This run uses the ASAP7 PDK with modified .lib files. The gates' delay, capacitance and power values were changed, so the results differ from those of the original ASAP7. The other PDK files (.lef, .gds, wire RC) are unchanged.

===== src/rtl/sequencer_pkg.sv =====
// Shared sequencer types: beat fields, matrix geometry, scan states.
// Reused by the LED driver, audio and button matrix controllers.
package sequencer_pkg;

  localparam int NUM_BEATS  = 16;
  localparam int BEAT_BITS  = 3;
  localparam int MATRIX_DIM = 4;

  typedef logic [BEAT_BITS-1:0] beat_t;

  typedef enum logic {
    BLANK,
    SHOW
  } scan_state_t;

  function automatic beat_t beat_field(
    input logic [NUM_BEATS*BEAT_BITS-1:0] beats,
    input logic [3:0]                     idx
  );
    return beats[BEAT_BITS*idx +: BEAT_BITS];
  endfunction

endpackage


===== src/rtl/led_matrix_driver_led_row_pattern.sv =====
// Column sink pattern for one row from the frame snapshot and dwell phase.
// LED_PITCH_PWM_EN: active beats dim by pitch; otherwise binary on/off.
module led_row_pattern
  import sequencer_pkg::*;
(
  input  logic [47:0] snap_beats,
  input  logic [3:0]  snap_count,
  input  logic [1:0]  row_idx,
  input  logic [2:0]  phase,
  output logic [3:0]  col_out
);

  always_comb begin
    col_out = 4'hF;
    for (int c = 0; c < MATRIX_DIM; c++) begin
      logic [3:0] idx;
      beat_t      f;
      logic       act;
      logic       play;
      logic       lit;
      idx  = {row_idx, 2'(c)};
      f    = beat_field(snap_beats, idx);
      act  = |f;
      play = (idx == snap_count);
      lit  = 1'b0;
`ifdef LED_PITCH_PWM_EN
      if (act)
        lit = play ? 1'b1 : (phase < f);
      else
        lit = play && (phase < 3'd2);
`else
      if (act)
        lit = 1'b1;
      else
        lit = play && (phase < 3'd2);
`endif
      col_out[c] = ~lit;
    end
  end

endmodule


===== src/rtl/led_matrix_driver.sv =====
// 4x4 LED matrix row scanner with blanking and per-frame snapshot.
// Optional LED_PITCH_PWM_EN selects pitch-proportional brightness.
module led_matrix_driver
  import sequencer_pkg::*;
#(
  parameter int DWELL_LOG2   = 10,
  parameter int BLANK_CYCLES = 16
) (
  input  logic        clk,
  input  logic        reset,
  input  logic        enable,
  input  logic [47:0] beats,
  input  logic [3:0]  beat_count,
  output logic [3:0]  row_out,
  output logic [3:0]  col_out,
  output logic        frame_start
);

  localparam int BW = $clog2(BLANK_CYCLES + 1);

  scan_state_t           state, state_nxt;
  logic [1:0]            row_idx, row_nxt;
  logic [DWELL_LOG2-1:0] dwell_cnt, dwell_nxt;
  logic [BW-1:0]         blank_cnt, blank_nxt;
  logic                  armed;
  logic                  snap_take;
  logic [47:0]           snap_beats;
  logic [3:0]            snap_count;
  logic [2:0]            phase_nxt;
  logic [3:0]            pat_col;
  logic [3:0]            row_sel_nxt;
  logic [3:0]            col_nxt;

  // armed: parked after reset/disable; next enabled edge opens a frame
  always_comb begin
    state_nxt = state;
    row_nxt   = row_idx;
    dwell_nxt = dwell_cnt;
    blank_nxt = blank_cnt;
    snap_take = 1'b0;
    if (armed) begin
      state_nxt = BLANK;
      row_nxt   = 2'd0;
      dwell_nxt = '0;
      blank_nxt = '0;
      snap_take = 1'b1;
    end else begin
      unique case (1'b1)
        (state == BLANK): begin
          if (blank_cnt == BW'(BLANK_CYCLES - 1)) begin
            state_nxt = SHOW;
            dwell_nxt = '0;
            blank_nxt = '0;
          end else begin
            blank_nxt = blank_cnt + BW'(1);
          end
        end
        (state == SHOW): begin
          dwell_nxt = dwell_cnt + DWELL_LOG2'(1);
          if (&dwell_cnt) begin
            state_nxt = BLANK;
            row_nxt   = row_idx + 2'd1;
            blank_nxt = '0;
            snap_take = (row_idx == 2'd3);
          end
        end
        default: ;
      endcase
    end
  end

  assign phase_nxt = dwell_nxt[DWELL_LOG2-1 -: 3];

  led_row_pattern u_pat (
    .snap_beats (snap_beats),
    .snap_count (snap_count),
    .row_idx    (row_nxt),
    .phase      (phase_nxt),
    .col_out    (pat_col)
  );

  always_comb begin
    row_sel_nxt = 4'h0;
    col_nxt     = 4'hF;
    if (state_nxt == SHOW) begin
      row_sel_nxt = 4'b0001 << row_nxt;
      col_nxt     = pat_col;
    end
  end

  always_ff @(posedge clk) begin
    if (reset) begin
      state       <= BLANK;
      row_idx     <= 2'd0;
      dwell_cnt   <= '0;
      blank_cnt   <= '0;
      armed       <= 1'b1;
      snap_beats  <= '0;
      snap_count  <= '0;
      row_out     <= 4'h0;
      col_out     <= 4'hF;
      frame_start <= 1'b0;
    end else if (!enable) begin
      state       <= BLANK;
      row_idx     <= 2'd0;
      dwell_cnt   <= '0;
      blank_cnt   <= '0;
      armed       <= 1'b1;
      row_out     <= 4'h0;
      col_out     <= 4'hF;
      frame_start <= 1'b0;
    end else begin
      state       <= state_nxt;
      row_idx     <= row_nxt;
      dwell_cnt   <= dwell_nxt;
      blank_cnt   <= blank_nxt;
      armed       <= 1'b0;
      row_out     <= row_sel_nxt;
      col_out     <= col_nxt;
      frame_start <= snap_take;
      if (snap_take) begin
        snap_beats <= beats;
        snap_count <= beat_count;
      end
    end
  end

endmodule

===== config.mk =====
export PLATFORM = asap7
export DESIGN_NAME = led_matrix_driver
export DESIGN_NICKNAME = d
export VERILOG_FILES = /design/src/rtl/sequencer_pkg.sv /design/src/rtl/led_matrix_driver_led_row_pattern.sv /design/src/rtl/led_matrix_driver.sv
export SDC_FILE = /design/constraint.sdc
export NUM_CORES = 1
export LEC_CHECK = 0
export BC_NLDM_LIB_FILES = /design/modified/asap7sc7p5t_AO_RVT_FF_nldm_211120.lib /design/modified/asap7sc7p5t_INVBUF_RVT_FF_nldm_220122.lib /design/modified/asap7sc7p5t_OA_RVT_FF_nldm_211120.lib /design/modified/asap7sc7p5t_SIMPLE_RVT_FF_nldm_211120.lib /design/modified/asap7sc7p5t_SEQ_RVT_FF_nldm_220123.lib
export BUFFER_PORTS_ARGS = -buffer_cell BUFx2_ASAP7_75t_R
export CORE_MARGIN = 0.5
export CORE_UTILIZATION = 45
export CORNER = BC
export CTS_CLUSTER_DIAMETER = 40
export DETAILED_ROUTE_END_ITERATION = 10
export PLACE_DENSITY = 0.62
export SLEW_MARGIN = 15
export SYNTH_ARGS = -nofsm -noshare
export SYNTH_HDL_FRONTEND = slang
export SYNTH_HIERARCHICAL = 1
export SYNTH_MINIMUM_KEEP_SIZE = 0
export SYNTH_SLANG_ARGS = --single-unit

===== constraint.sdc =====
# times in ps, capacitances in fF
create_clock -name clk -period 720 [get_ports clk]
set_input_delay 144 -clock clk [delete_from_list [all_inputs] [get_ports clk]]
set_output_delay 144 -clock clk [all_outputs]
set_load 0.5 [all_outputs]

===== asap7_excerpts/config.mk =====
# Excerpt of asap7/config.mk
# A value set with ?= is a default, which the design's own settings replace.
export DONT_USE_CELLS          = *x1p*_ASAP7* *xp*_ASAP7*
export DONT_USE_CELLS          += SDF* ICG*
export MIN_ROUTING_LAYER       ?= M2
export MIN_CLK_ROUTING_LAYER   ?= M4
export MAX_ROUTING_LAYER       ?= M7

===== asap7_excerpts/tech.lef =====
# Excerpt of asap7/lef/asap7_tech_1x_201209.lef
LAYER M2
  TYPE ROUTING ;
  DIRECTION HORIZONTAL ;
  WIDTH 0.018 ;
  PITCH 0.045 0.036 ;
END M2
LAYER M3
  TYPE ROUTING ;
  DIRECTION VERTICAL ;
  PITCH 0.036 ;
  WIDTH 0.018 ;
END M3
LAYER M4
  TYPE ROUTING ;
  DIRECTION HORIZONTAL ;
  PITCH 0.048 ;
  WIDTH 0.024 ;
END M4
LAYER M5
  TYPE ROUTING ;
  DIRECTION VERTICAL ;
  PITCH 0.048 ;
  WIDTH 0.024 ;
END M5
LAYER M6
  TYPE ROUTING ;
  DIRECTION HORIZONTAL ;
  PITCH 0.064 ;
  WIDTH 0.032 ;
END M6
LAYER M7
  TYPE ROUTING ;
  DIRECTION VERTICAL ;
  PITCH 0.064 ;
  WIDTH 0.032 ;
  TYPE ROUTING ;
  DIRECTION VERTICAL ;
END M7
# Excerpt of asap7/lef/asap7sc7p5t_28_R_1x_220121a.lef
SITE asap7sc7p5t
  CLASS CORE ;
  SIZE 0.054 BY 0.270 ;
END asap7sc7p5t

===== asap7_excerpts/setRC.tcl =====
# Excerpt of asap7/setRC.tcl
# kohm/um and fF/um, for estimates until the routed wires are extracted.
set_layer_rc -layer M2 -resistance 4.62311E-02 -capacitance 1.84542E-01
set_layer_rc -layer M3 -resistance 3.63251E-02 -capacitance 1.53955E-01
set_layer_rc -layer M4 -resistance 2.03083E-02 -capacitance 1.89434E-01
set_layer_rc -layer M5 -resistance 1.93005E-02 -capacitance 1.71593E-01
set_layer_rc -layer M6 -resistance 1.18619E-02 -capacitance 1.76146E-01
set_layer_rc -layer M7 -resistance 1.25311E-02 -capacitance 1.47030E-01
set_wire_rc -signal -resistance 3.23151E-02 -capacitance 1.73323E-01
set_wire_rc -clock -resistance 5.13971E-02 -capacitance 1.44549E-01

===== asap7_excerpts/modified/cells.lib =====
/* modified .lib: these are not the original PDK's values */
/* Excerpt of the modified library that the flow read. Cells: for some kinds of gate, the type with
   the most total area after synthesis of run 1. It also covers part of the worst setup path after
   synthesis of run 1. Delay tables are given for some arcs of that path, cut to the rows and
   columns near its slews and loads. Further tables are examples, with their first few index points
   only. Units and nominal conditions, the same in each file, are given once. Everything else is
   left out. */
/* /design/modified/asap7sc7p5t_AO_RVT_FF_nldm_211120.lib (modified) */
library (asap7sc7p5t_AO_RVT_FF_nldm_211120) {
  delay_model : table_lookup;
  capacitive_load_unit (1,ff);
  leakage_power_unit : "1pW";
  time_unit : "1ps";
  voltage_unit : "1V";
  nom_voltage : 0.77;
  lu_table_template (delay_template_7x7_x1) {
    variable_1 : input_net_transition;
    variable_2 : total_output_net_capacitance;
  }
  power_lut_template (power_template_7x7_x1) {
    variable_1 : input_transition_time;
    variable_2 : total_output_net_capacitance;
  }
  cell (AO32x1_ASAP7_75t_R) {
    area : 0.11664;
    leakage_power () {
      value : 34.8512;
    }
    pin (Y) {
      direction : output;
      function : "(A1 * A2 * A3) + (B1 * B2)";
      internal_power () {
        related_pin : "B2";
        when : "(!A1 * !A2 * !A3 * B1)";
        rise_power (power_template_7x7_x1) {
          index_1 ("5, 10, 20");
          index_2 ("0.72, 1.44, 2.88");
          values ( \
            "0.0949927, 0.0984485, 0.10237", \
            "0.0922895, 0.0955037, 0.0993953", \
            "0.0896455, 0.0908171, 0.0952409" \
          );
        }
      }
    }
    pin (A1) {
      direction : input;
      capacitance : 0.594848;
    }
    pin (A2) {
      direction : input;
      capacitance : 0.502619;
    }
    pin (A3) {
      direction : input;
      capacitance : 0.553669;
    }
    pin (B1) {
      direction : input;
      capacitance : 0.519923;
    }
    pin (B2) {
      direction : input;
      capacitance : 0.474105;
    }
  }
  cell (AOI211x1_ASAP7_75t_R) {
    area : 0.17496;
    pin (Y) {
      direction : output;
      function : "(!A1 * !B * !C) + (!A2 * !B * !C)";
      timing () {
        related_pin : "A2";
        timing_sense : negative_unate;
        timing_type : combinational;
        cell_fall (delay_template_7x7_x1) {
          index_1 ("5, 10, 20, 40");
          index_2 ("0.72, 1.44");
          values ( \
            "15.2919, 19.3024", \
            "17.0353, 21.1647", \
            "21.0523, 25.0655", \
            "26.9163, 32.0739" \
          );
        }
      }
    }
    pin (A1) {
      direction : input;
      capacitance : 0.979874;
    }
    pin (A2) {
      direction : input;
      capacitance : 1.06679;
    }
    pin (B) {
      direction : input;
      capacitance : 1.04333;
    }
    pin (C) {
      direction : input;
      capacitance : 1.13386;
    }
  }
}
/* /design/modified/asap7sc7p5t_INVBUF_RVT_FF_nldm_220122.lib (modified) */
library (asap7sc7p5t_INVBUF_RVT_FF_nldm_211120) {
  lu_table_template (delay_template_7x7_x1) {
    variable_1 : input_net_transition;
    variable_2 : total_output_net_capacitance;
  }
  cell (BUFx2_ASAP7_75t_R) {
    area : 0.0729;
    leakage_power () {
      value : 44.3591;
    }
    pin (Y) {
      direction : output;
      function : "A";
    }
    pin (A) {
      direction : input;
      capacitance : 0.577042;
    }
  }
  cell (BUFx4f_ASAP7_75t_R) {
    area : 0.11664;
    pin (Y) {
      direction : output;
      function : "A";
      timing () {
        related_pin : "A";
        timing_sense : positive_unate;
        timing_type : combinational;
        cell_fall (delay_template_7x7_x1) {
          index_1 ("5, 10");
          index_2 ("11.52, 23.04, 46.08");
          values ( \
            "14.8368, 20.3355, 31.0536", \
            "16.1677, 21.6772, 32.3914" \
          );
        }
      }
    }
    pin (A) {
      direction : input;
      capacitance : 1.08995;
    }
  }
  cell (INVx1_ASAP7_75t_R) {
    area : 0.04374;
    leakage_power () {
      value : 19.2436;
    }
    pin (Y) {
      direction : output;
      function : "!A";
      timing () {
        related_pin : "A";
        timing_sense : negative_unate;
        timing_type : combinational;
        cell_rise (delay_template_7x7_x1) {
          index_1 ("5, 10");
          index_2 ("0.72, 1.44, 2.88");
          values ( \
            "6.74396, 9.30826, 14.3296", \
            "8.66312, 11.4919, 16.4905" \
          );
        }
      }
    }
    pin (A) {
      direction : input;
      capacitance : 0.629019;
    }
  }
}
/* /design/modified/asap7sc7p5t_OA_RVT_FF_nldm_211120.lib (modified) */
library (asap7sc7p5t_OA_RVT_FF_nldm_211120) {
  lu_table_template (delay_template_7x7_x1) {
    variable_1 : input_net_transition;
    variable_2 : total_output_net_capacitance;
  }
  cell (OA21x2_ASAP7_75t_R) {
    area : 0.10206;
    leakage_power () {
      value : 71.0358;
    }
    pin (Y) {
      direction : output;
      function : "(A1 * B) + (A2 * B)";
      timing () {
        related_pin : "A2";
        timing_sense : positive_unate;
        timing_type : combinational;
        cell_fall (delay_template_7x7_x1) {
          index_1 ("10, 20, 40");
          index_2 ("1.44, 2.88");
          values ( \
            "16.8249, 19.0641", \
            "19.5848, 21.8349", \
            "23.9, 26.2439" \
          );
        }
      }
    }
    pin (A1) {
      direction : input;
      capacitance : 0.60599;
    }
    pin (A2) {
      direction : input;
      capacitance : 0.63552;
    }
    pin (B) {
      direction : input;
      capacitance : 0.623595;
    }
  }
}
/* /design/modified/asap7sc7p5t_SIMPLE_RVT_FF_nldm_211120.lib (modified) */
library (asap7sc7p5t_SIMPLE_RVT_FF_nldm_250407) {
  lu_table_template (delay_template_7x7) {
    variable_1 : input_net_transition;
    variable_2 : total_output_net_capacitance;
  }
  power_lut_template (power_template_7x7) {
    variable_1 : input_transition_time;
    variable_2 : total_output_net_capacitance;
  }
  cell (AND2x2_ASAP7_75t_R) {
    area : 0.08748;
    pin (Y) {
      direction : output;
      function : "(A * B)";
      timing () {
        related_pin : "B";
        timing_sense : positive_unate;
        timing_type : combinational;
        cell_fall (delay_template_7x7) {
          index_1 ("5, 10");
          index_2 ("1.44, 2.88, 5.76");
          values ( \
            "15.4616, 17.9516, 22.1922", \
            "17.2844, 19.7745, 24.0191" \
          );
        }
      }
    }
    pin (A) {
      direction : input;
      capacitance : 0.542906;
    }
    pin (B) {
      direction : input;
      capacitance : 0.553931;
    }
  }
  cell (AND5x1_ASAP7_75t_R) {
    area : 0.11664;
    cell_leakage_power : 34.1378;
    leakage_power () {
      value : 34.1378;
    }
    pin (Y) {
      direction : output;
      function : "(A * B * C * D * E)";
      internal_power () {
        related_pin : "E";
        rise_power (power_template_7x7) {
          index_1 ("5, 10, 20");
          index_2 ("5.76, 11.52");
          values ( \
            "0.261402, 0.262617", \
            "0.257234, 0.257678", \
            "0.252434, 0.25413" \
          );
        }
      }
    }
    pin (A) {
      direction : input;
      capacitance : 0.54315;
    }
    pin (B) {
      direction : input;
      capacitance : 0.500197;
    }
    pin (C) {
      direction : input;
      capacitance : 0.498841;
    }
    pin (D) {
      direction : input;
      capacitance : 0.498532;
    }
    pin (E) {
      direction : input;
      capacitance : 0.537989;
    }
  }
  cell (NAND2x1_ASAP7_75t_R) {
    area : 0.08748;
    cell_leakage_power : 52.5764;
    leakage_power () {
      value : 52.5764;
    }
    pin (Y) {
      direction : output;
      function : "(!A) + (!B)";
      timing () {
        related_pin : "A";
        timing_sense : negative_unate;
        timing_type : combinational;
        cell_rise (delay_template_7x7) {
          index_1 ("5, 10, 20");
          index_2 ("0.72, 1.44, 2.88");
          values ( \
            "10.3916, 13.0746, 18.2901", \
            "12.5879, 15.287, 20.5379", \
            "16.4744, 19.6858, 25.1438" \
          );
        }
      }
    }
    pin (A) {
      direction : input;
      capacitance : 1.32715;
    }
    pin (B) {
      direction : input;
      capacitance : 1.32908;
    }
  }
  cell (NOR2x1_ASAP7_75t_R) {
    area : 0.08748;
    cell_leakage_power : 19.2666;
    leakage_power () {
      value : 19.2666;
    }
    pin (Y) {
      direction : output;
      function : "(!A * !B)";
      timing () {
        related_pin : "A";
        timing_sense : negative_unate;
        timing_type : combinational;
        cell_rise (delay_template_7x7) {
          index_1 ("5, 10");
          index_2 ("0.72, 1.44");
          values ( \
            "6.52121, 8.33682", \
            "7.69256, 9.56612" \
          );
        }
      }
    }
    pin (A) {
      direction : input;
      capacitance : 1.08944;
    }
    pin (B) {
      direction : input;
      capacitance : 1.10419;
    }
  }
  cell (OR3x1_ASAP7_75t_R) {
    area : 0.08748;
    cell_leakage_power : 30.5788;
    leakage_power () {
      value : 30.5788;
    }
    pin (Y) {
      direction : output;
      function : "(A) + (B) + (C)";
      timing () {
        related_pin : "B";
        timing_sense : positive_unate;
        timing_type : combinational;
        cell_fall (delay_template_7x7) {
          index_1 ("5, 10");
          index_2 ("0.72, 1.44");
          values ( \
            "16.7187, 18.9498", \
            "17.6391, 19.8644" \
          );
        }
      }
    }
    pin (A) {
      direction : input;
      capacitance : 0.790971;
    }
    pin (B) {
      direction : input;
      capacitance : 0.741956;
    }
    pin (C) {
      direction : input;
      capacitance : 0.781984;
    }
  }
  cell (XNOR2x2_ASAP7_75t_R) {
    area : 0.16038;
    pin (Y) {
      direction : output;
      function : "(A * B) + (!A * !B)";
      timing () {
        related_pin : "A";
        timing_sense : non_unate;
        timing_type : combinational;
        cell_rise (delay_template_7x7) {
          index_1 ("10, 20");
          index_2 ("1.44, 2.88");
          values ( \
            "19.0449, 21.0222", \
            "20.8042, 22.779" \
          );
        }
      }
    }
    pin (A) {
      direction : input;
      capacitance : 1.30951;
    }
    pin (B) {
      direction : input;
      capacitance : 1.22735;
    }
  }
  cell (XOR2x2_ASAP7_75t_R) {
    area : 0.16038;
    cell_leakage_power : 119.867;
    leakage_power () {
      value : 119.867;
    }
    pin (Y) {
      direction : output;
      function : "(A * !B) + (!A * B)";
    }
    pin (A) {
      direction : input;
      capacitance : 1.20495;
    }
    pin (B) {
      direction : input;
      capacitance : 1.30891;
    }
  }
}
/* /design/modified/asap7sc7p5t_SEQ_RVT_FF_nldm_220123.lib (modified) */
library (asap7sc7p5t_SEQ_RVT_FF_nldm_220123) {
  lu_table_template (delay_template_7x7) {
    variable_1 : input_net_transition;
    variable_2 : total_output_net_capacitance;
  }
  power_lut_template (passive_power_template_7x1) {
    variable_1 : input_transition_time;
  }
  cell (DFFHQNx1_ASAP7_75t_R) {
    area : 0.2916;
    leakage_power () {
      value : 110.01;
    }
    pin (QN) {
      direction : output;
      function : "IQN";
      timing () {
        related_pin : "CLK";
        timing_sense : non_unate;
        timing_type : rising_edge;
        cell_fall (delay_template_7x7) {
          index_1 ("5, 10");
          index_2 ("2.88, 5.76, 11.52");
          values ( \
            "54.0352, 65.5532, 84.764", \
            "56.0235, 67.5402, 86.732" \
          );
        }
      }
    }
    pin (CLK) {
      direction : input;
      capacitance : 0.51679;
      internal_power () {
        when : "(!D * !QN)";
        fall_power (passive_power_template_7x1) {
          index_1 ("5, 10, 20");
          values ( \
            "0.686142, 0.680603, 0.675674" \
          );
        }
      }
    }
    pin (D) {
      direction : input;
      capacitance : 0.615136;
    }
    ff (IQN,IQNN) {
      clocked_on : "CLK";
      next_state : "!D";
    }
  }
}

The following results are with the modified .lib, not the original.
== Word-level counts from Yosys, hierarchy flattened ==
Cells that the tools add are included.

* $mul: 4
* Equality and inequality tests: 8
* Multiplexer cells: 21
* $lt $le $gt $ge: 1
* Add/sub/neg operators: 3
* Reductions and logical operators: 13
* Shift-type cells: 5
* Bitwise operators: 7

{| class="wikitable"
|+ Operator list
! kind !! number
|-
| $shiftx 48x7->3 || 4
|-
| $mux 10 || 2
|-
| $pmux 10 s2 || 1
|-
| $reduce_or 3->1 || 6
|-
| $eq 4x4->1 || 4
|-
| $mul 2x4->6 const A || 2
|-
| $mux 1 || 11
|-
| $add 10x1->10 const B || 1
|-
| $mux 5 || 2
|-
| $pmux 5 s2 || 1
|-
| $reduce_and 10->1 || 1
|-
| $not 1->1 || 7
|-
| $mux 2 || 3
|-
| $add 5x1->5 const B || 1
|-
| $eq 5x4->1 const B || 1
|-
| $mul 2x3->5 const A || 1
|-
| $logic_and 1x1->1 || 4
|-
| $mul 2x2->4 const A || 1
|-
| $ne 2x1->1 const B || 2
|-
| $shl 1x2->4 const A || 1
|-
| $lt 3x2->1 const B || 1
|-
| $add 2x1->2 const B || 1
|-
| $eq 2x2->1 const B || 1
|-
| $pmux 1 s2 || 1
|-
| 2 further kinds || 2
|}

* Output and inout bits: 9
* Bits in registers: 80
* Input port bits: 55
* Word-level logic and storage cells: 73

== Longest topological paths before layout ==
Gate-level depths: netlist of run 1.

* Word-level depth: 9
* Mapped depth: 11
* Gate-level depth less buffers: 8

== Hierarchy ==
The synthesis of run 1 kept the hierarchy.

{| class="wikitable"
|+ By module, submodules not included
! module !! seq. area each (µm²) !! cells an instance !! times used !! area an instance (µm²)
|-
| led_matrix_driver || 23.328 || 628 || 1 || 73.483
|-
| led_row_pattern || 0.000 || 38 || 1 || 4.126
|}

== Worst setup path before layout of run 1 ==
Ideal clock, no wire load.

* Path kind: register -> register
* Start point: register dwell_cnt[4]
* End point: register col_out[3]
* Buffers on the path: 2
* Period minus slack after synthesis: 272.8 ps
* Setup time: 8.4 ps
* Setup slack: 447.2 ps
* Data required time: 711.6 ps
* Cell stages (with the launch flop): 11
* Arrival: 264.4 ps
* Path through: DFFHQNx1 > OR5x1 > BUFx6f > OR3x1 > BUFx4f > OA21x2 > AND2x2 > XNOR2x2 > AND4x2 > AOI211x1 > OR2x2

* Cells in the longest elaborated chain, start to end: 9
* Elaborated cells between the ends (all ways): 20
* Those cells by class: add/sub: 1; mul: 1; order compare: 1; eq/ne: 1; shift: 1; mux: 9; bitwise: 2; reduce/logical: 4

{| class="wikitable"
|+ RTL lines
! what !! line !! RTL
|-
| start, declared || led_matrix_driver.sv:23 || <nowiki>logic [DWELL_LOG2-1:0] dwell_cnt, dwell_nxt;</nowiki>
|-
| start signal, assigned || led_matrix_driver.sv:115 || <nowiki>dwell_cnt <= dwell_nxt;</nowiki>
|-
| $reduce_and 10->1 * || led_matrix_driver.sv:60 || <nowiki>if (&dwell_cnt) begin</nowiki>
|-
| $mux 2 * || led_matrix_driver.sv:60 ||
|-
| $mux 2 * || led_matrix_driver.sv:48 || <nowiki>unique case (1'b1)</nowiki>
|-
| $mux 2 * || led_matrix_driver.sv:41 || <nowiki>if (armed) begin</nowiki>
|-
| net row_nxt[1] || led_matrix_driver.sv:22 || <nowiki>logic [1:0] row_idx, row_nxt;</nowiki>
|-
| $mul 2x4->6 || sequencer_pkg.sv:20 || <nowiki>return beats[BEAT_BITS*idx +: BEAT_BITS];</nowiki>
|-
| $shiftx 48x7->3 || sequencer_pkg.sv:20 ||
|-
| $reduce_or 3->1 || led_matrix_driver_led_row_pattern.sv:23 || <nowiki>act = |f;</nowiki>
|-
| $mux 1 * || led_matrix_driver_led_row_pattern.sv:32 || <nowiki>if (act)</nowiki>
|-
| $not 1->1 * || led_matrix_driver_led_row_pattern.sv:37 || <nowiki>col_out[c] = ~lit;</nowiki>
|-
| net pat_col[3] || led_matrix_driver.sv:30 || <nowiki>logic [3:0] pat_col;</nowiki>
|-
| end signal, assigned || led_matrix_driver.sv:119 || <nowiki>col_out <= col_nxt;</nowiki>
|-
| end, declared || led_matrix_driver.sv:15 || <nowiki>output logic [3:0] col_out,</nowiki>
|}

Mark *: on every way through the listed nets, which the timed path passes. The rest lies on a longest branch.
A chain may end at the register's enable or synchronous reset.

== Worst setup path in the final report of run 1 ==
* Start point: register armed
* End point: register col_out[1]

* Cells in the longest elaborated chain, start to end: 6
* Elaborated cells between the ends (all ways): 13
* Those cells by class: mul: 1; order compare: 1; eq/ne: 1; shift: 1; mux: 4; bitwise: 2; reduce/logical: 3

{| class="wikitable"
|+ RTL lines
! what !! line !! RTL
|-
| start, declared || led_matrix_driver.sv:25 || <nowiki>logic armed;</nowiki>
|-
| start signal, assigned || led_matrix_driver.sv:97 || <nowiki>armed <= 1'b1;</nowiki>
|-
| start signal, assigned || led_matrix_driver.sv:108 || <nowiki>armed <= 1'b1;</nowiki>
|-
| start signal, assigned || led_matrix_driver.sv:117 || <nowiki>armed <= 1'b0;</nowiki>
|-
| $mux 2 * || led_matrix_driver.sv:41 ||
|-
| net row_nxt[0] || led_matrix_driver.sv:22 ||
|-
| $mul 2x4->6 || sequencer_pkg.sv:20 ||
|-
| $shiftx 48x7->3 || sequencer_pkg.sv:20 ||
|-
| $reduce_or 3->1 || led_matrix_driver_led_row_pattern.sv:23 ||
|-
| $mux 1 * || led_matrix_driver_led_row_pattern.sv:32 ||
|-
| $not 1->1 * || led_matrix_driver_led_row_pattern.sv:37 ||
|-
| net pat_col[1] || led_matrix_driver.sv:30 ||
|}

Marked as above.

== The excerpt's cells in the synthesized netlist of run 1 ==
{| class="wikitable"
|+ Instances and area
! cell type !! number !! area of all instances (µm²)
|-
| DFFHQNx1 || 80 || 23.328
|-
| AO32x1 || 53 || 6.182
|-
| AND5x1 || 52 || 6.065
|-
| OA21x2 || 59 || 6.022
|-
| NOR2x1 || 56 || 4.899
|-
| BUFx2 || 60 || 4.374
|-
| OR3x1 || 46 || 4.024
|-
| INVx1 || 76 || 3.324
|-
| AND2x2 || 15 || 1.312
|-
| AOI211x1 || 5 || 0.875
|-
| XOR2x2 || 4 || 0.642
|-
| NAND2x1 || 4 || 0.350
|-
| XNOR2x2 || 2 || 0.321
|-
| BUFx4f || 2 || 0.233
|-
| other types (23) || 152 || 15.659
|-
| all cells || 666 || 77.609
|}

== Worst setup path after synthesis of run 1, arc by arc ==
Ideal clock, no wire load.

* Path kind: register -> register
* Launch clock arrival: 0.0 ps

{| class="wikitable"
|+ Arc by arc
! cell type !! pins !! transitions !! slew at the input (ps) !! fanout !! load (fF) !! arc delay (ps) !! arrival at the output (ps)
|-
| DFFHQNx1 || CLK -> QN || rise -> fall || 0.0 || 5 || 4.20 || 57.3 || 57.3
|-
| OR5x1 || C -> Y || fall -> fall || 40.2 || 1 || 1.33 || 33.5 || 90.8
|-
| BUFx6f || A -> Y || fall -> fall || 13.2 || 7 || 8.10 || 13.5 || 104.3
|-
| OR3x1 || B -> Y || fall -> fall || 8.2 || 1 || 1.09 || 18.5 || 122.8
|-
| BUFx4f || A -> Y || fall -> fall || 9.1 || 10 || 11.84 || 16.1 || 138.8
|-
| OA21x2 || A2 -> Y || fall -> fall || 14.2 || 4 || 2.28 || 19.3 || 158.1
|-
| AND2x2 || B -> Y || fall -> fall || 9.5 || 6 || 3.66 || 20.7 || 178.9
|-
| XNOR2x2 || A -> Y || fall -> rise || 14.0 || 2 || 1.18 || 19.4 || 198.2
|-
| AND4x2 || B -> Y || rise -> rise || 7.3 || 2 || 2.10 || 30.0 || 228.2
|-
| AOI211x1 || A2 -> Y || rise -> fall || 15.6 || 1 || 0.69 || 19.2 || 247.4
|-
| OR2x2 || A -> Y || fall -> fall || 25.5 || 1 || 0.61 || 17.0 || 264.4
|}

* Arrival: 264.4 ps
* Data required time: 711.6 ps
* Setup slack: 447.2 ps

The following results are with the modified .lib, not the original.
==> impl_metrics.yaml, run 1 <==
worst_setup_path:
  r2r_end: "col_out[1]"
  cp_cell_sequence: "BUFx3 -> INVx2 -> OR3x2 -> INVx5 -> INVx1 -> OA211x2 -> AOI211x1 -> OR2x2"
  worstPathRequired_ps: 749
  regToRegSetupSlack_ps: 322
  crit_type: "flip-flop to flip-flop"
  startpoint_type: "flip-flop"
  worst_path_largest_cell_delay_ps: 94
  path_max_fanout: 57
  end_kind: "flip-flop"
  r2r-start: "armed"
  slowest_stage: "INVx2"
  arrival_ps: 428
  ff2ff_path_depth: 8
  startpoint: "armed"
sta:
  fin_skew_ps: 3.073
  finalCritPeriodShare_pct: 55.34
  max_freq_mhz: 2510
  relSlewSlack_pct: 29.83
  hold_slack_ps: 59.13
  rsz0062_at_grt: "no"
  setup_viol: 0
  setup_slack_ps: 321.6
  slew_viol_final: 0
  hold_violations: 0
  period_minus_slack_ps: 398.4
  fin_tns_setup_ps: 0
  tightest_slew_ps: 224.5
floorplanning:
  die_w_um: 14.12
  fp-row-count: 48
  dieArea_um2: 199.5
  dieHeight_um: 14.12
  initial_utilization_pct: 45.76
  io_pins: 64
  core_region_area_um2: 169.4
finish:
  drive_above_1_share_pct: 32.39
  multi_input_area_um2: 44.34
  diodes: 0
  synthToLayoutAreaGrowth_pct: 5.061
  nets: 723
  fillers: 922
  regArea_um2: 23.34
clock_tree:
  cts.sinks: 80
  cts_buffer_depth: 2
  post_cts_resized: 0
  h-tree-depth: 3
  cts_tree: "done"
  cts_hold_buf: 0
  cts_buffers: 9
  clk_pin_slew_ps: 17
  root_buffer: "BUFx4"
  cts_setup_buffers: 0
  insertion_delay_ps: 39
power:
  ir_drop_uv: 1106
  total_power_uw: 350.6
  power.density_nw_per_um2: 4305
  p_leak_nw: 30.00
yosys:
  synth_warnings: 33
  syn-num-nets: 720
  netlist_area_um2: 77.51
  synth_cells: 665
  avgSynthCellArea_um2: 0.1166
placement:
  dp_hpwl_um: 981.1
  post-place-ws_ps: 327.5
  gp_congestion: 0.5305
  port_buffers: 63
run:
  cap_viol_max_count: 0
detailed_routing:
  routed-wl-m3_um: 830
  wl_m4_um: 173
  drt_first_pass_iters: 4
  dr_total_vias: 6417
  wl_per_cell_um: 2.270
  drt_iter0_drc: 264
  antenna_left: 0
  routed_via_density: 8.345
  route.detailed.drc: 0
  drt-m2-wl_um: 699
  wirelength_um: 1746
global_route:
  grt_overflow: 0
  grt_pass1_wl_um: 2761
  grt_max_degree: 98
  grt_use_total_pct: 10.77
  first_global_vias: 5854
worst_hold_path:
  hp-start: "blank_cnt[2]"
  hold_depth: 2
  holdPathEnd: "blank_cnt[2]"
  hp-class: "flip-flop to flip-flop"
status:
  status: "finished clean"
==> layout make-up <==
type                       count  share of cell area, %
multi-input combinational    430                  54.45
sequential                    80                  28.67
timing repair buffer          67                  6.070
inverter                      80                  4.512
tap                           96                  3.438
clock buffer                  10                  1.522
clock inverter                 6                  1.343
==> worst max path at each step <==
stage / cells past startpoint / to
2_1_floorplan: 10 / col_out[3]
3_3_place_gp: 4 / snap_beats[30]
3_5_place_dp: 4 / snap_beats[28]
4_1_cts: 8 / col_out[2]
5_1_grt: 8 / col_out[1]
6_report: 8 / col_out[1]
==> where the power goes <==
part / internal (mW) / total [mW] / switching [mW]
clock: 0.0468 / 0.120 / 0.0733
sequential: 0.167 / 0.172 / 0.00549
combinational: 0.0253 / 0.0584 / 0.0330
total: 0.239 / 0.351 / 0.112
==> cell usage in the layout (no fill, tap or decap), drive strengths merged, types with 4 or more instances in the layout <==
cell type and instances:
OAI21 5, AND4 4, OR2 7, OR4 12, BUF 77, NOR2 56
AND5 52, DFFHQN 80, OA211 12, AND2 15, NAND2 5, AOI211 5
OA21 58, INV 84, XOR2 4, AND3 61, AO32 53, OR3 68
==> through the flow <==
| stage | instances | instance area (um^2) | utilization, % |
|---|---|---|---|
| after CTS | 769 | 81.43 | 48.08 |
| after global placement | 753 | 79.10 | 46.70 |
| after global routing | 769 | 81.43 | 48.08 |
| final | 769 | 81.43 | 48.08 |
| after floorplan | 665 | 77.51 | - |
| after detailed placement | 753 | 79.10 | 46.70 |
==> sequential cells by signal, indices dropped and copies added, names as in the netlist <==
signal       count
state            1
col_out          4
snap_count       4
frame_start      1
row_out          4
blank_cnt        5
dwell_cnt       10
armed            1
snap_beats      48
row_idx          2
==> worst max-delay path, delay by kind of cell (launching register included) <==
family,cells,cell delay [ps]
AND/OR/NAND/NOR,2,71
buffers and inverters,4,179
AO/OA/AOI/OAI,2,41
flip-flops,1,49
==> per-layer routing <==
metal	vias to the layer above	part of all wire (%)	track usage [%]
M1	2436	-	-
M2	3504	40	26.33
M3	434	48	20.98
M4	43	9.9	2.390
M5	0	2.4	2.763
M6	0	0	0
M7	-	0	0
(Power assumes the default switching activity.)
==> inputs of run 2 (changes only) <==
Settings changed: PLACE_DENSITY 0.62 to 0.64.
Clock period 720 ps to 320 ps, I/O delays scaled along.
The following results are with the modified .lib, not the original.
==> impl_metrics.yaml, run 2 (synthesis results as in run 1) <==
power:
  p_int_uw: 581.5
  seqPwrFrac_pct: 47.8
  ir_drop_uv: 2382
  netSwitchingFraction_pct: 28.43
  clock_power_share_pct: 35.7
  p_leak_nw: 30.87
  power_switching_uw: 231.0
  total_power_uw: 812.4
  power.density_nw_per_um2: 9856
  pwr-share-comb_pct: 16.5
clock_tree:
  cts_buffers: 9
  cts_tree: "done"
  post_cts_resized: 0
  cts_setup_buffers: 0
  cts_buffer_depth: 2
  cts.sinks: 80
  cts_hold_buf: 0
  h-tree-depth: 3
  root_buffer: "BUFx4"
  insertion_delay_ps: 38
  clk_pin_slew_ps: 16
worst_setup_path:
  startpoint: "dwell_cnt[4]"
  crit_type: "flip-flop to flip-flop"
  path_max_fanout: 7
  startpoint_type: "flip-flop"
  arrival_ps: 328
  worstPathRequired_ps: 355
  end_kind: "flip-flop"
  r2r-start: "dwell_cnt[4]"
finish:
  multi_input_area_um2: 44.34
  largest_reg_flops: 48
  nets: 736
  final_cell_mix: "DFFHQNx1, INVx1, BUFx2, AND3x1, OA21x2"
  top_regs: "snap_beats (48), dwell_cnt (10), blank_cnt (5)"
  fin_util_pct: 48.67
  fin_cells: 782
  drive_above_1_share_pct: 33.82
  fin_area_um2: 82.44
  largest_register: "snap_beats"
  synthToLayoutAreaGrowth_pct: 6.359
  fillers: 891
  regArea_um2: 23.36
  diodes: 0
  final_common_cell: "DFFHQNx1"
sta:
  setup_viol: 0
  max_freq_mhz: 3413
  fin_skew_ps: 2.843
  setup_slack_ps: 27.02
  rsz0062_at_grt: "no"
  tightest_slew_ps: 215.7
  period_minus_slack_ps: 293.0
  relSlewSlack_pct: 32.58
  slew_viol_final: 0
  fin_tns_setup_ps: 0
  hold_slack_ps: 50.21
  finalCritPeriodShare_pct: 91.56
  hold_violations: 0
detailed_routing:
  drt-m2-wl_um: 666
  wl_m4_um: 188
  routed-wl-m3_um: 873
  wirelength_um: 1767
  dr_total_vias: 6524
  route.detailed.drc: 0
  wl_per_cell_um: 2.260
  routed_via_density: 8.343
  antenna_left: 0
  drt_first_pass_iters: 4
  drt_iter0_drc: 215
run:
  cap_viol_max_count: 0
placement:
  placedInstanceArea_um2: 80.37
  post-place-ws_ps: 27.29
  gp_congestion: 0.5494
  port_buffers: 63
  numPlacedInstances: 766
  dp_hpwl_um: 1066
global_route:
  busiest_layer: "M2"
  grt_overflow: 0
  grt_pass1_wl_um: 2810
  m2_usage_pct: 26.50
  grt_max_degree: 107
  first_global_vias: 5909
  gr-usage-m3_pct: 21.48
  grt_use_total_pct: 10.93
  grtUsagem4_pct: 2.410
worst_hold_path:
  hp-class: "input port to flip-flop"
  hp-start: "beats[38]"
status:
  status: "finished clean"
floorplanning:
  dieArea_um2: 199.5
  die_w_um: 14.12
  core_region_area_um2: 169.4
  dieHeight_um: 14.12
  io_pins: 64
  fp-row-count: 48
  initial_utilization_pct: 45.76
-- run 2: cell count changes in the layout (fill, tap and decap cells not counted), sizes merged --
cell	delta
INV	-2
CKINVDC	-2
BUF	+17
-- run 2: area by class of cell --
cell class | count | share of cell area, %
clock buffer | 14 | 2.299
sequential | 80 | 28.33
tap | 96 | 3.396
inverter | 80 | 4.457
multi-input combinational | 430 | 53.78
timing repair buffer | 80 | 7.517
clock inverter | 2 | 0.2122
-- run 2: path summary, 6_finish.rpt --
path	endpoint	slack, ps	depth (start not counted)
min	snap_beats[38]	50	3
min reg2reg	blank_cnt[2]	59	2
max reg2reg	col_out[3]	27	8
max	col_out[3]	27	8
-- run 2: per-layer routing --
layer,vias to the layer above,part of all wire [%]
M7,-,0
M6,0,0
M4,51,11
M2,3505,38
M1,2462,-
M3,506,49
M5,0,2.2
-- run 2: power by group through the flow --
stage                     logic (mW)  registers [mW]  clock network (mW)
after global routing           0.140           0.389               0.302
final                          0.134           0.388               0.290
after global placement         0.132           0.400                   0
after floorplan                0.108           0.399                   0
after detailed placement       0.133           0.400                   0
after CTS                      0.133           0.388               0.292
-- run 2: worst max-delay path: stages (launching register included) --
cell      delay, ps
DFFHQNx1         65
OR5x1            53
OR3x1            35
OA21x2           23
AND2x2           22
XNOR2x2          20
AND4x2           31
AOI211x1         20
OR2x2            17
==> inputs of run 3 (changes only) <==
Settings changed: PLACE_DENSITY 0.64 to 0.66, SYNTH_HIERARCHICAL 1 to default, SYNTH_MINIMUM_KEEP_SIZE 0 to default.
The following results are with the modified .lib, not the original.
==> impl_metrics.yaml, run 3 <==
floorplanning:
  dieHeight_um: 11.80
  dieArea_um2: 139.3
  io_pins: 64
  fp-row-count: 39
  die_w_um: 11.80
  initial_utilization_pct: 46.41
  core_region_area_um2: 113.2
power:
  p_leak_nw: 23.29
  power.density_nw_per_um2: 12640
  ir_drop_uv: 4994
finish:
  diodes: 0
  top_regs: "snap_beats (48), dwell_cnt (10), blank_cnt (5)"
  largest_reg_flops: 48
  synthToLayoutAreaGrowth_pct: 14.16
  final_cell_mix: "DFFHQNx1, BUFx2, NAND2x1, OA211x2, INVx1"
  fin_area_um2: 59.95
  nets: 497
  drive_above_1_share_pct: 39.01
  final_common_cell: "DFFHQNx1"
  largest_register: "snap_beats"
clock_tree:
  insertion_delay_ps: 37
  cts_buffer_depth: 2
  h-tree-depth: 3
  clk_pin_slew_ps: 15
  cts_setup_buffers: 0
  cts_buffers: 9
  cts_hold_buf: 0
  cts.sinks: 80
  root_buffer: "BUFx4"
  cts_tree: "done"
  post_cts_resized: 0
sta:
  rsz0062_at_grt: "no"
  hold_violations: 0
  finalCritPeriodShare_pct: 93.99
  max_freq_mhz: 3325
  fin_tns_setup_ps: 0
  setup_viol: 0
  hold_slack_ps: 27.77
  slew_viol_final: 0
  fin_skew_ps: 2.231
  period_minus_slack_ps: 300.8
  relSlewSlack_pct: 70.94
  tightest_slew_ps: 93.00
yosys:
  yosys_register_bits: 80
  synthFlopType: "DFFHQNx1"
  ys_seq_area_share_pct: 44.42
  synth.largest_area_cell: "DFFHQNx1"
  netlist_area_um2: 52.52
  async_reset_ff_share_pct: 0
  synth_commonest_cells: "DFFHQNx1, NAND2x1, OA211x2"
  synth_warnings: 1
  post-synth-top-count-cell: "DFFHQNx1"
  synth_area_leaders: "DFFHQNx1, OA211x2, NAND2x1"
  synth_top_cell_area_share_pct: 44.42
  synth_cells: 389
  avgSynthCellArea_um2: 0.1350
  syn-num-nets: 444
  ys_types: 31
global_route:
  grt_overflow: 0
  grt_use_total_pct: 8.365
  first_global_vias: 3374
  grt_pass1_wl_um: 1494
  grt_max_degree: 56
worst_setup_path:
  end_kind: "flip-flop"
  crit_type: "flip-flop to flip-flop"
  ff2ff_path_depth: 7
  worstPathRequired_ps: 348
  arrival_ps: 329
  startpoint_type: "flip-flop"
  path_max_fanout: 55
placement:
  placedInstanceArea_um2: 57.94
  dp_hpwl_um: 638
  gp_congestion: 0.5214
  port_buffers: 63
run:
  cap_viol_max_count: 0
detailed_routing:
  drt_iter0_drc: 100
  wl_per_cell_um: 1.718
  antenna_left: 0
  dr_total_vias: 3577
  routed_via_density: 6.826
  wirelength_um: 900
  drt_first_pass_iters: 2
  route.detailed.drc: 0
status:
  status: "finished clean"
worst_hold_path:
  hp-class: "input port to flip-flop"
  hold_depth: 2
run 3: critical path: stages (launching register included):
cell and delay, ps:
DFFHQNx1 68, OR5x1 42, NOR3x1 34, NAND2x1 20
AO21x2 34, BUFx6f 19, NAND2x1 24, OA211x2 21
run 3: kinds of logic after synthesis:
logic type             share of synthesized area, %
AND/OR/NAND/NOR                               26.32
AO/OA/AOI/OAI                                 20.71
XOR/XNOR                                      1.222
buffers and inverters                         7.329
flip-flops                                    44.42
run 3: final timing paths:
path	to	slack [ps]	startpoint
worst max-delay path	snap_beats[1]	19	dwell_cnt[6]
worst max register to register	snap_beats[1]	19	dwell_cnt[6]
worst min-delay path	frame_start	28	reset
worst min register to register	blank_cnt[4]	62	blank_cnt[4]
run 3: layout make-up:
class	instances	area [um^2]
sequential	80	23.33
tap	78	2.274
fill	610	53.20
clock buffer	13	1.823
multi-input combinational	244	25.35
inverter	36	1.575
clock inverter	2	0.1895
timing repair buffer	71	5.409
run 3: per-stage QoR:
| step | util [%] | std cells | setup slack (ps) | power, mW |
|---|---|---|---|---|
| floorplan | - | 389 | 69.53 | 0.4715 |
| global placement | 51.20 | 509 | 42.04 | 0.4915 |
| detailed placement | 51.20 | 509 | 38.09 | 0.4919 |
| CTS | 52.98 | 524 | 41.97 | 0.7610 |
| global route | 52.98 | 524 | 22.14 | 0.7771 |
| finish | 52.98 | 524 | 19.23 | 0.7580 |
run 3: power by group:
group | internal, mW | leakage, nW | total [mW] | switching [mW]
Clock | 0.144 | 0.880 | 0.277 | 0.133
Combinational | 0.0460 | 13.1 | 0.0891 | 0.0431
Sequential | 0.375 | 9.33 | 0.392 | 0.0169
run 3: per-layer routing:
metal | wire, um | global-route usage [%] | up-vias
M7 | 0 | 0 | -
M4 | 52 | 2.504 | 44
M1 | - | - | 1478
M6 | 0 | 0 | 0
M5 | 24 | 3.125 | 0
M3 | 409 | 14.78 | 152
M2 | 413 | 21.02 | 1903
